$ cat src/rtl/sig_demux_1ton.sv
`timescale 1ns/1ps
// Registered 1-to-N signal router with break-before-make guard gap; SW_COUNT exists only with SIG_DEMUX_SWCOUNT_EN.
// Latency: SYNC_STAGES+1 edges IN_SIG->OUT[ACTIVE_SEL]; SEL change reaches all-idle in 2 edges.
// No backpressure: a switchover idles every output for GAP_CYCLES periods, and SEL changes meanwhile do not extend the gap.
module sig_demux_1ton #(
    parameter int   N_OUT       = 4,
    parameter int   SEL_W       = 2,
    parameter int   SYNC_STAGES = 2,
    parameter int   GAP_CYCLES  = 2,
    parameter logic IDLE_LEVEL  = 1'b0
) (
    input  logic             CLK,
    input  logic             RST_N,
    input  logic             IN_SIG,
    input  logic [SEL_W-1:0] SEL,
    output logic [N_OUT-1:0] OUT,
    output logic [SEL_W-1:0] ACTIVE_SEL,
    output logic             BUSY,
    output logic             SEL_ERR
`ifdef SIG_DEMUX_SWCOUNT_EN
    ,
    output logic [15:0]      SW_COUNT
`endif
);

    localparam int               CNT_W    = (GAP_CYCLES > 1) ? $clog2(GAP_CYCLES) : 1;
    localparam logic [CNT_W-1:0] CNT_LOAD = CNT_W'(GAP_CYCLES - 1);
    localparam logic [SEL_W:0]   N_LIM    = (SEL_W+1)'(N_OUT);
    localparam logic [N_OUT-1:0] ALL_IDLE = {N_OUT{IDLE_LEVEL}};

    typedef enum logic {
        ST_ROUTE = 1'b0,
        ST_GAP   = 1'b1
    } state_t;

    state_t             state_q, state_d;
    logic [SYNC_STAGES-1:0] sync_q;
    logic               sync_dat;
    logic [SEL_W-1:0]   sel_q;
    logic               sel_q_ok;
    logic [SEL_W-1:0]   active_q, active_d;
    logic [CNT_W-1:0]   cnt_q, cnt_d;
    logic [N_OUT-1:0]   out_q, out_d;
    logic               sel_err_q;

    // Only the addressed bit carries data; every other bit stays at the idle level.
    function automatic logic [N_OUT-1:0] route(input logic [SEL_W-1:0] ch, input logic d);
        logic [N_OUT-1:0] r;
        r = ALL_IDLE;
        for (int i = 0; i < N_OUT; i++) begin
            if (ch == SEL_W'(i)) begin
                r[i] = d;
            end
        end
        return r;
    endfunction

    assign sync_dat = sync_q[SYNC_STAGES-1];
    assign sel_q_ok = ({1'b0, sel_q} < N_LIM);

    always_ff @(posedge CLK or negedge RST_N) begin
        if (!RST_N) begin
            sync_q    <= {SYNC_STAGES{IDLE_LEVEL}};
            sel_q     <= '0;
            sel_err_q <= 1'b0;
        end else begin
            sync_q    <= {sync_q[SYNC_STAGES-2:0], IN_SIG};
            sel_q     <= SEL;
            sel_err_q <= ({1'b0, SEL} >= N_LIM);
        end
    end

    always_ff @(posedge CLK or negedge RST_N) begin
        if (!RST_N) begin
            state_q  <= ST_ROUTE;
            cnt_q    <= '0;
            active_q <= '0;
            out_q    <= ALL_IDLE;
        end else begin
            state_q  <= state_d;
            cnt_q    <= cnt_d;
            active_q <= active_d;
            out_q    <= out_d;
        end
    end

    always_comb begin
        state_d  = state_q;
        cnt_d    = cnt_q;
        active_d = active_q;
        out_d    = ALL_IDLE;
        case (state_q)
            ST_ROUTE: begin
                // Out-of-range requests are ignored so the current route is held.
                if (sel_q_ok && (sel_q != active_q)) begin
                    state_d = ST_GAP;
                    cnt_d   = CNT_LOAD;
                end else begin
                    out_d = route(active_q, sync_dat);
                end
            end
            ST_GAP: begin
                if (cnt_q != '0) begin
                    cnt_d = cnt_q - CNT_W'(1);
                end else begin
                    state_d = ST_ROUTE;
                    if (sel_q_ok) begin
                        active_d = sel_q;
                    end
                    out_d = route(active_d, sync_dat);
                end
            end
            default: begin
                state_d = ST_ROUTE;
            end
        endcase
    end

    assign OUT        = out_q;
    assign ACTIVE_SEL = active_q;
    assign BUSY       = (state_q == ST_GAP);
    assign SEL_ERR    = sel_err_q;

`ifdef SIG_DEMUX_SWCOUNT_EN
    logic        sw_start;
    logic [15:0] sw_cnt_q;

    assign sw_start = (state_q == ST_ROUTE) && sel_q_ok && (sel_q != active_q);

    always_ff @(posedge CLK or negedge RST_N) begin
        if (!RST_N) begin
            sw_cnt_q <= 16'd0;
        end else if (sw_start && (sw_cnt_q != 16'hFFFF)) begin
            sw_cnt_q <= sw_cnt_q + 16'd1;
        end
    end

    assign SW_COUNT = sw_cnt_q;
`endif

endmodule

$ cat config.mk
export PLATFORM = asap7
export DESIGN_NAME = sig_demux_1ton
export DESIGN_NICKNAME = d
export VERILOG_FILES = /design/src/rtl/sig_demux_1ton.sv
export SDC_FILE = /design/constraint.sdc
export NUM_CORES = 1
export LEC_CHECK = 0
export CAP_MARGIN = 30
export CELL_PAD_IN_SITES_DETAIL_PLACEMENT = 0
export CELL_PAD_IN_SITES_GLOBAL_PLACEMENT = 1
export CORE_MARGIN = 1.5
export CORE_UTILIZATION = 35
export CORNER = BC
export CTS_BUF_LIST = BUFx2_ASAP7_75t_R BUFx4_ASAP7_75t_R BUFx8_ASAP7_75t_R
export DETAILED_ROUTE_END_ITERATION = 8
export DONT_BUFFER_PORTS = 1
export GPL_ROUTABILITY_DRIVEN = 0
export PLACE_DENSITY_LB_ADDON = 0.1
export SYNTH_ARGS = -nofsm -noshare
export SYNTH_HDL_FRONTEND = slang
export SYNTH_SLANG_ARGS = --single-unit
$ cat constraint.sdc
# times in ps, capacitances in fF
create_clock -name CLK -period 178 [get_ports CLK]
set_input_delay 35.6 -clock CLK [delete_from_list [all_inputs] [get_ports CLK]]
set_output_delay 35.6 -clock CLK [all_outputs]
set_load 1 [all_outputs]
==> results of run 1 <==
-- metrics by stage --
| stage | util (%) | std cells | hold slack, ps | cell area [um2] | total power, mW |
|---|---|---|---|---|---|
| 2_1_floorplan | - | 55 | 18.7 | 7.70 | 0.243 |
| 3_3_place_gp | 44.2 | 86 | 19.0 | 8.56 | 0.256 |
| 3_5_place_dp | 44.2 | 86 | 19.0 | 8.56 | 0.256 |
| 4_1_cts | 47.7 | 94 | 2.87 | 9.24 | 0.339 |
| 5_1_grt | 47.7 | 94 | 1.49 | 9.24 | 0.350 |
| 6_report | 47.7 | 94 | 3.26 | 9.24 | 0.338 |
-- registers in the layout, indices dropped and copies added (netlist names) --
name / count
ACTIVE_SEL: 2
BUSY: 1
OUT: 4
cnt_q: 1
sel_q: 2
sync_q: 2
-- kinds of logic after synthesis --
| logic type | count (synthesis) | synth area share (%) |
|---|---|---|
| DFF | 12 | 63.0 |
| buffers and inverters | 12 | 7.88 |
| AOI/OAI and AO/OA | 9 | 13.9 |
| and+or+nand+nor | 7 | 9.29 |
| xor gates and xnor gates | 2 | 4.65 |
| other | 2 | 1.21 |
-- area by class of cell --
type / count / share of cell area (%)
multi-input cells: 18 / 21.8
repair buffers: 4 / 3.15
well taps: 32 / 10.1
flip-flops and latches: 12 / 49.2
tie cells: 13 / 6.15
clock buffers: 4 / 4.26
inverters: 11 / 5.36
-- metal layers --
layer | part of all wire [%] | track usage (%) | vias to the layer above
M5 | 4.2 | 1.02 | 0
M1 | - | - | 163
M4 | 12 | 1.72 | 6
M6 | 0 | 0 | 0
M7 | 0 | 0 | -
M2 | 35 | 4.77 | 256
M3 | 47 | 5.22 | 31
-- report_power, final --
part	internal, mW	switching [mW]	leakage [nW]
sequential	0.119	0.0235	1.37
combinational	0.0547	0.0599	1.79
clock	0.0478	0.0334	0.283
-- synth_stat cells --
| master | instances |
|---|---|
| NAND2x1 | 2 |
| TIELOx1 | 1 |
| OA21x2 | 3 |
| AO32x2 | 4 |
| XNOR2x2 | 1 |
| DFFASRHQNx1 | 12 |
| AND5x1 | 2 |
| BUFx2 | 1 |
| AND3x1 | 2 |
| TIEHIx1 | 1 |
| XNOR2x1 | 1 |
| INVx2 | 1 |
| AO21x1 | 2 |
| NOR2x1 | 1 |
| INVx1 | 10 |
-- worst paths after layout --
kind | startpoint | endpoint | slack [ps]
min in group asynchronous | RST_N | ACTIVE_SEL[0]$_DFFE_PN0P_ | 6
setup / recovery | ACTIVE_SEL[1]$_DFFE_PN0P_ | OUT[3]$_DFF_PN0_ | 33
hold / removal | SEL[0] | sel_q[0]$_DFF_PN0_ | 3
hold reg to reg | sync_q[0]$_DFF_PN0_ | sync_q[1]$_DFF_PN0_ | 32
setup reg to reg | ACTIVE_SEL[1]$_DFFE_PN0P_ | OUT[3]$_DFF_PN0_ | 33
max in group asynchronous | RST_N | ACTIVE_SEL[1]$_DFFE_PN0P_ | 163
-- critical path: stages (launching register included) --
cell and delay (ps):
DFFASRHQNx1 52, XNOR2x1 25, AND5x1 33, AO32x2 23
==> metrics.csv, run 1 <==
metric;value;unit
Mapped Avg Cell Area;0.164;um2
FF/Latch Area;4.55;um2
layout cell share with drive strength beyond 1;27.4;%
HP Class;in2reg;
I/O Buffers;0;
Synth Instances;44;
effective utilization at floorplan;37.3;%
#FFs+latches synth;12;
total number of vias;456;
CORE AREA;19.4;um2
Fmax;6910;MHz
critical path endpoint category;flip-flop;
total negative slack;0;ps
Slew Viols, Final;0;
IO Pins;13;
Pwr per Cell Area;36500;nW/um2
fill count;110;
clock buffer depth;2;
pre-CTS WS;35.7;ps
post-synth top area share;63.0;%
YS warnings;1;
peak supply drop;0.00589;V
Post-CTS Setup Inserts;0;
die area;56.9;um2
status;completed;
# DRC;0;
CP required;195;ps
most frequent cells in the layout;12 x DFFASRHQNx1, 12 x TIEHIx1, 10 x INVx1, 7 x BUFx2, 4 x AO32x2;
die height;7.54;um
vias in the first global route;452;
Worst Path Arrival;162;ps
Via density;4.85;
Min Clock Period, post-route;145;ps
multi-input logic area;2.01;um2
CTS Hold Buffers Added;4;
H-tree levels;1;
Nets;68;
Root Buffer;BUFx2;
final worst path period share;81.3;%
TritonCTS Sinks;12;
DR iter-0 viols;15;
Antenna Cells;0;
gr ovfl total;0;
synthesized area;7.22;um2
WL/cell;1.26;um
largest net degree at the start of global routing;13;
WL M3;56;um
clk slew on worst S/H paths;16;ps
Reg2Reg Depth;3;
TritonCTS clock tree;built;
sequential area share after synthesis;63.0;%
critical path class;reg2reg;
# rows;16;
Max Cap Violations;0;
Post-DRT Antenna Nets;0;
CTS resizes;0;
CTS buffer count;3;
highest net fanout along the worst path;4;
Synth area leaders;DFFASRHQNx1 63%, AO32x2 7.3%, INVx1 6.1%, OA21x2 4.2%, AND5x1 3.2%;
M2 WL;41;um
Cell variety after synth;15;
setup ws final;33.2;ps
RSZ-0062 raised after global routing;no;
Skew-Pair Late Insertion Delay;30;ps
LEAKAGE;3.44;nW
final hold vios;0;
Rel. slew slack;88.0;%
first-pass GRT wire length;193;um
DP Wirelength;94.7;um
TritonRoute pass-1 iters;2;
Area growth syn-to-layout;28.1;%
M4 WL;14;um
Routed WL;118;um
Worst Hold Path Cells;1;
startpoint types;flip-flop;
Worst Skew;2.19;ps
Die W;7.54;um
most area-hungry cell type in the Yosys netlist;DFFASRHQNx1;
GRT Total Usage;2.60;%
Worst-Margin Slew;38.3;ps
Setup violations, final;0;
Power figures use the tool's default switching activity.
==> inputs of run 2 (changes only) <==
clock period = 140 ps   (was 178 ps; I/O delays follow)
==> run 2 against run 1 <==
  * Largest cell class unchanged
  * Critical path depth unchanged
  * Non-clock buffer count up 11
  * Highest routed layer unchanged
  * Critical endpoint is now OUT[2]$_DFF_PN0_
  * Flip-flop and latch count unchanged
  * Sequential power up 25%
  * Sequential share of layout area down 4.4 points
  * Global-route usage up 0.71 points
  * Die area unchanged
  * Register-to-register slack worse by 30 ps
  * Largest power group is now combinational logic
  * Power up 41%
  * Worst setup slack worse by 30 ps
==> metrics.csv, run 2 (synthesis gave the netlist of run 1 again) <==
metric;value;unit
status;completed;
Die W;7.54;um
critical path endpoint category;flip-flop;
Antenna Cells;0;
Reg-to-Reg Start;sel_q[1]$_DFF_PN0_;
CP required;158;ps
effective utilization at floorplan;37.3;%
largest net degree at the start of global routing;13;
final worst path period share;97.7;%
Slew Viols, Final;0;
clk slew on worst S/H paths;16;ps
die height;7.54;um
Worst Path Arrival;155;ps
clock buffer depth;2;
H-tree levels;1;
gr ovfl total;0;
Worst-Margin Slew;38.5;ps
Root Buffer;BUFx2;
Worst Skew;1.86;ps
Rel. slew slack;88.0;%
IO Pins;13;
TritonCTS clock tree;built;
TritonRoute pass-1 iters;2;
Skew-Pair Late Insertion Delay;30;ps
Fmax;7310;MHz
TritonCTS Sinks;12;
Hold Startpoint;SEL[0];
highest net fanout along the worst path;3;
Post-DRT Antenna Nets;0;
total negative slack;0;ps
vias in the first global route;536;
layout cell share with drive strength beyond 1;39.7;%
critical path class;reg2reg;
final hold vios;0;
LEAKAGE;4.09;nW
multi-input logic area;2.01;um2
first-pass GRT wire length;233;um
Max Cap Violations;0;
Area growth syn-to-layout;40.8;%
CORE AREA;19.4;um2
Pwr Total;477;uW
Routed WL;126;um
worst setup path start;sel_q[1]$_DFF_PN0_;
I/O Buffers;0;
DP Wirelength;100;um
die area;56.9;um2
Largest register FFs;4;
WL/cell;1.20;um
most frequent cells in the layout;12 x DFFASRHQNx1, 12 x TIEHIx1, 11 x BUFx2, 9 x INVx1, 7 x BUFx3;
Min Clock Period, post-route;137;ps
# rows;16;
GRT Total Usage;3.31;%
HP Class;in2reg;
# DRC;0;
peak supply drop;0.00762;V
Pwr per Cell Area;47000;nW/um2
fill count;106;
Nets;79;
Setup violations, final;0;
CTS buffer count;3;
startpoint types;flip-flop;
Via density;4.73;
DR iter-0 viols;7;
FF/Latch Area;4.55;um2
total number of vias;497;
RSZ-0062 raised after global routing;no;
[run 2: cell type report]
type	instances	share of cell area (%)
clock buffer	4	3.87
inverter	11	5.02
sequential	12	44.8
tie	13	5.60
multi-input combinational	18	19.8
tap	32	9.18
timing repair buffer	15	11.8
[run 2: metal layers]
layer / GRT usage (%) / vias to the layer above / wire, um
M7: 0 / - / 0
M2: 5.34 / 282 / 40
M6: 0 / 0 / 0
M3: 6.42 / 21 / 60
M4: 2.15 / 8 / 16
M5: 2.48 / 0 / 9
M1: - / 186 / -
[run 2: stage by stage]
step | hold WS, ps | setup WS, ps | cells | util (%) | area (um2)
after floorplan | 11.1 | 1.40 | 55 | - | 7.70
after global placement | 11.4 | 6.13 | 92 | 46.9 | 9.08
after detailed placement | 11.4 | 4.59 | 92 | 46.9 | 9.08
after CTS | 6.30 | 0.530 | 105 | 52.4 | 10.1
after global routing | 4.84 | 0.404 | 105 | 52.5 | 10.2
final | 7.19 | 3.24 | 105 | 52.5 | 10.2
[run 2: worst max-delay path, cell delays in order, from the launching register on]
cell         delay (ps)
DFFASRHQNx1          48
XNOR2x1              22
AND5x1               32
AO32x2               23
[run 2: power breakdown]
group	switching (mW)	leakage, nW	total [mW]	internal [mW]
combinational	0.0898	2.44	0.197	0.107
sequential	0.0261	1.37	0.177	0.151
clock	0.0430	0.283	0.104	0.0607
total	0.159	4.09	0.477	0.319
[run 2: final timing paths]
check | end | slack (ps) | depth (start not counted)
max in group asynchronous | sync_q[0]$_DFF_PN0_ | 120 | 2
worst max-delay path | OUT[2]$_DFF_PN0_ | 3 | 3
worst min-delay path | sel_q[0]$_DFF_PN0_ | 7 | 2
worst max register to register | OUT[2]$_DFF_PN0_ | 3 | 3
worst min register to register | sync_q[1]$_DFF_PN0_ | 32 | 1
min in group asynchronous | OUT[3]$_DFF_PN0_ | 9 | 2
[run 2: timing repair]
action / CTS / global route
resized for setup: 0 / 1
endpoints found under the setup margin: 1 / 3
pin swaps: 0 / 4
hold endpoints to repair: 15 / 0
hold buffers: 8 / 0
cloned: 0 / 0
setup buffers: 1 / 0
==> inputs of run 3 (changes only) <==
clock period = 120 ps   (was 140 ps; I/O delays follow)
==> run 3 against run 2 <==
  * The flow now finishes with violations (setup timing)
  * Utilization increased by 3.8 points
  * Combinational power rose by 57%
  * Cell area increased by 7.3%
  * Flip-flop and latch count unchanged
  * Clock skew down 0.18 ps
  * Non-clock buffer count rose by 6
  * Die area unchanged
  * Power is 34% higher
  * First-iteration DRC count up 43%
  * Hold slack worse by 4.1 ps
==> metrics.csv, run 3 (synthesis gave the netlist of run 1 again) <==
metric;value;unit
worst hold slack;3.10;ps
pre-CTS WS;-19.4;ps
Antenna Cells;0;
Worst Path Arrival;120;ps
Area growth syn-to-layout;51.1;%
TritonCTS Sinks;12;
final hold vios;0;
highest net fanout along the worst path;4;
clock buffer depth;2;
clk slew on worst S/H paths;17;ps
Die W;7.54;um
Slew Viols, Final;0;
Switching Fraction;32.4;%
most frequent cells in the layout;12 x DFFASRHQNx1, 12 x TIEHIx1, 11 x BUFx2, 10 x INVx1, 10 x BUFx3;
critical path endpoint category;output pin;
multi-input logic area;2.07;um2
total number of vias;517;
Post-Layout Cell Count;111;
Worst-Margin Slew;42.6;ps
Combinational Power Share;48.2;%
Setup violations, final;11;
share of total power in sequential cells;32.8;%
Pwr per Cell Area;58800;nW/um2
# DRC;0;
setup ws final;-23.6;ps
I/O Buffers;0;
Post-DRT Antenna Nets;0;
DR iter-0 viols;10;
layout cell share with drive strength beyond 1;44.3;%
Min Clock Period, post-route;144;ps
Worst Hold Path Cells;2;
peak supply drop;0.0132;V
GR Layer Usage M2;5.68;%
terminus of the critical flop-to-flop path;OUT[2]$_DFF_PN0_;
LEAKAGE;4.77;nW
Slowest-stage cell, CP;DFFASRHQNx1;
Reg2Reg Depth;3;
CORE AREA;19.4;um2
Fmax;6970;MHz
largest net degree at the start of global routing;13;
IO Pins;13;
die area;56.9;um2
clock share of power;19.0;%
vias in the first global route;541;
M3 Resource Use GR;7.67;%
Rel. slew slack;86.7;%
Routed WL;144;um
failing checks;setup timing;
DP Wirelength;105;um
Nets;85;
CP peak stage delay;54;ps
Worst Skew;1.68;ps
CP bufs+invs;2;
# rows;16;
final worst path period share;120;%
Root Buffer;BUFx2;
critical path class;reg2out;
startpoint types;flip-flop;
worst path cell trace;INVx1 -> BUFx3;
effective utilization at floorplan;37.3;%
FF/Latch Area;4.55;um2
Hold Startpoint;SEL[1];
Max Cap Violations;0;
GRT Total Usage;3.54;%
GR peak layer;M3;
Reg-to-Reg Start;ACTIVE_SEL[1]$_DFFE_PN0P_;
CTS buffer count;3;
WL/cell;1.30;um
P_int;433;uW
status;complete, but fails checks;
M4 Use GR;1.72;%
Top delay family on crit path;flip-flops;
Placed Instances;94;
first-pass GRT wire length;249;um
Worst path depth;2;
die height;7.54;um
TritonRoute pass-1 iters;2;
Via density;4.66;
TritonCTS clock tree;built;
R2R setup slack;-24;ps
RSZ-0062 raised after global routing;yes;
fill count;98;
Skew-Pair Late Insertion Delay;30;ps
Largest register FFs;4;
H-tree levels;1;
HP Class;in2reg;
gr ovfl total;0;
Worst Hold End;sel_q[1]$_DFF_PN0_;
P_sw;208;uW
CP required;96;ps
run 3: final cells by class:
class,count,area share [%]
clock buffer,4,3.61
inverter,11,4.55
multi-input combinational,18,19.0
sequential,12,41.7
tap,32,8.56
tie,13,5.21
timing repair buffer,21,17.4
run 3: what timing repair did:
action,in CTS,in global routing
endpoints found under the setup margin,9,11
pin swaps,3,0
hold buffers,8,0
setup buffers,5,1
endpoints found under the hold margin,15,0
gates resized for setup,4,0
run 3: worst register-to-register path, delay by kind of cell (launching register included):
family	cells	stage delay, ps
flops	1	53
simple gates	1	32
compound gates	1	23
xor+xnor	1	22
run 3: worst max path at each step:
stage | startpoint | endpoint | slack (ps)
floorplan | sel_q[1]$_DFF_PN0_ | OUT[0]$_DFF_PN0_ | -17
global placement | ACTIVE_SEL[1]$_DFFE_PN0P_ | OUT[0]$_DFF_PN0_ | -17
detailed placement | sel_q[1]$_DFF_PN0_ | OUT[0]$_DFF_PN0_ | -19
CTS | ACTIVE_SEL[1]$_DFFE_PN0P_ | ACTIVE_SEL[1] | -24
global route | ACTIVE_SEL[1]$_DFFE_PN0P_ | ACTIVE_SEL[1] | -28
finish | ACTIVE_SEL[1]$_DFFE_PN0P_ | ACTIVE_SEL[1] | -24
run 3: per-layer routing:
layer / wire length [um] / part of all wire, %
M3: 76 / 53
M7: 0 / 0
M6: 0 / 0
M4: 11 / 7.6
M5: 9 / 6.3
M2: 47 / 33
run 3: metrics by stage:
stage	total power, mW	setup TNS [ps]	utilization (%)	area [um2]
floorplan	0.362	-67.0	-	7.70
global placement	0.448	-74.5	48.1	9.32
detailed placement	0.450	-86.6	48.1	9.32
CTS	0.634	-155	55.9	10.8
global route	0.665	-201	56.3	10.9
finish	0.641	-162	56.3	10.9
run 3: power by group through the flow:
stage	combinational (mW)	clock, mW	sequential, mW
after floorplan	0.151	0	0.211
after global placement	0.235	0	0.212
after detailed placement	0.237	0	0.213
after CTS	0.300	0.124	0.210
after global routing	0.324	0.128	0.213
final	0.309	0.122	0.210
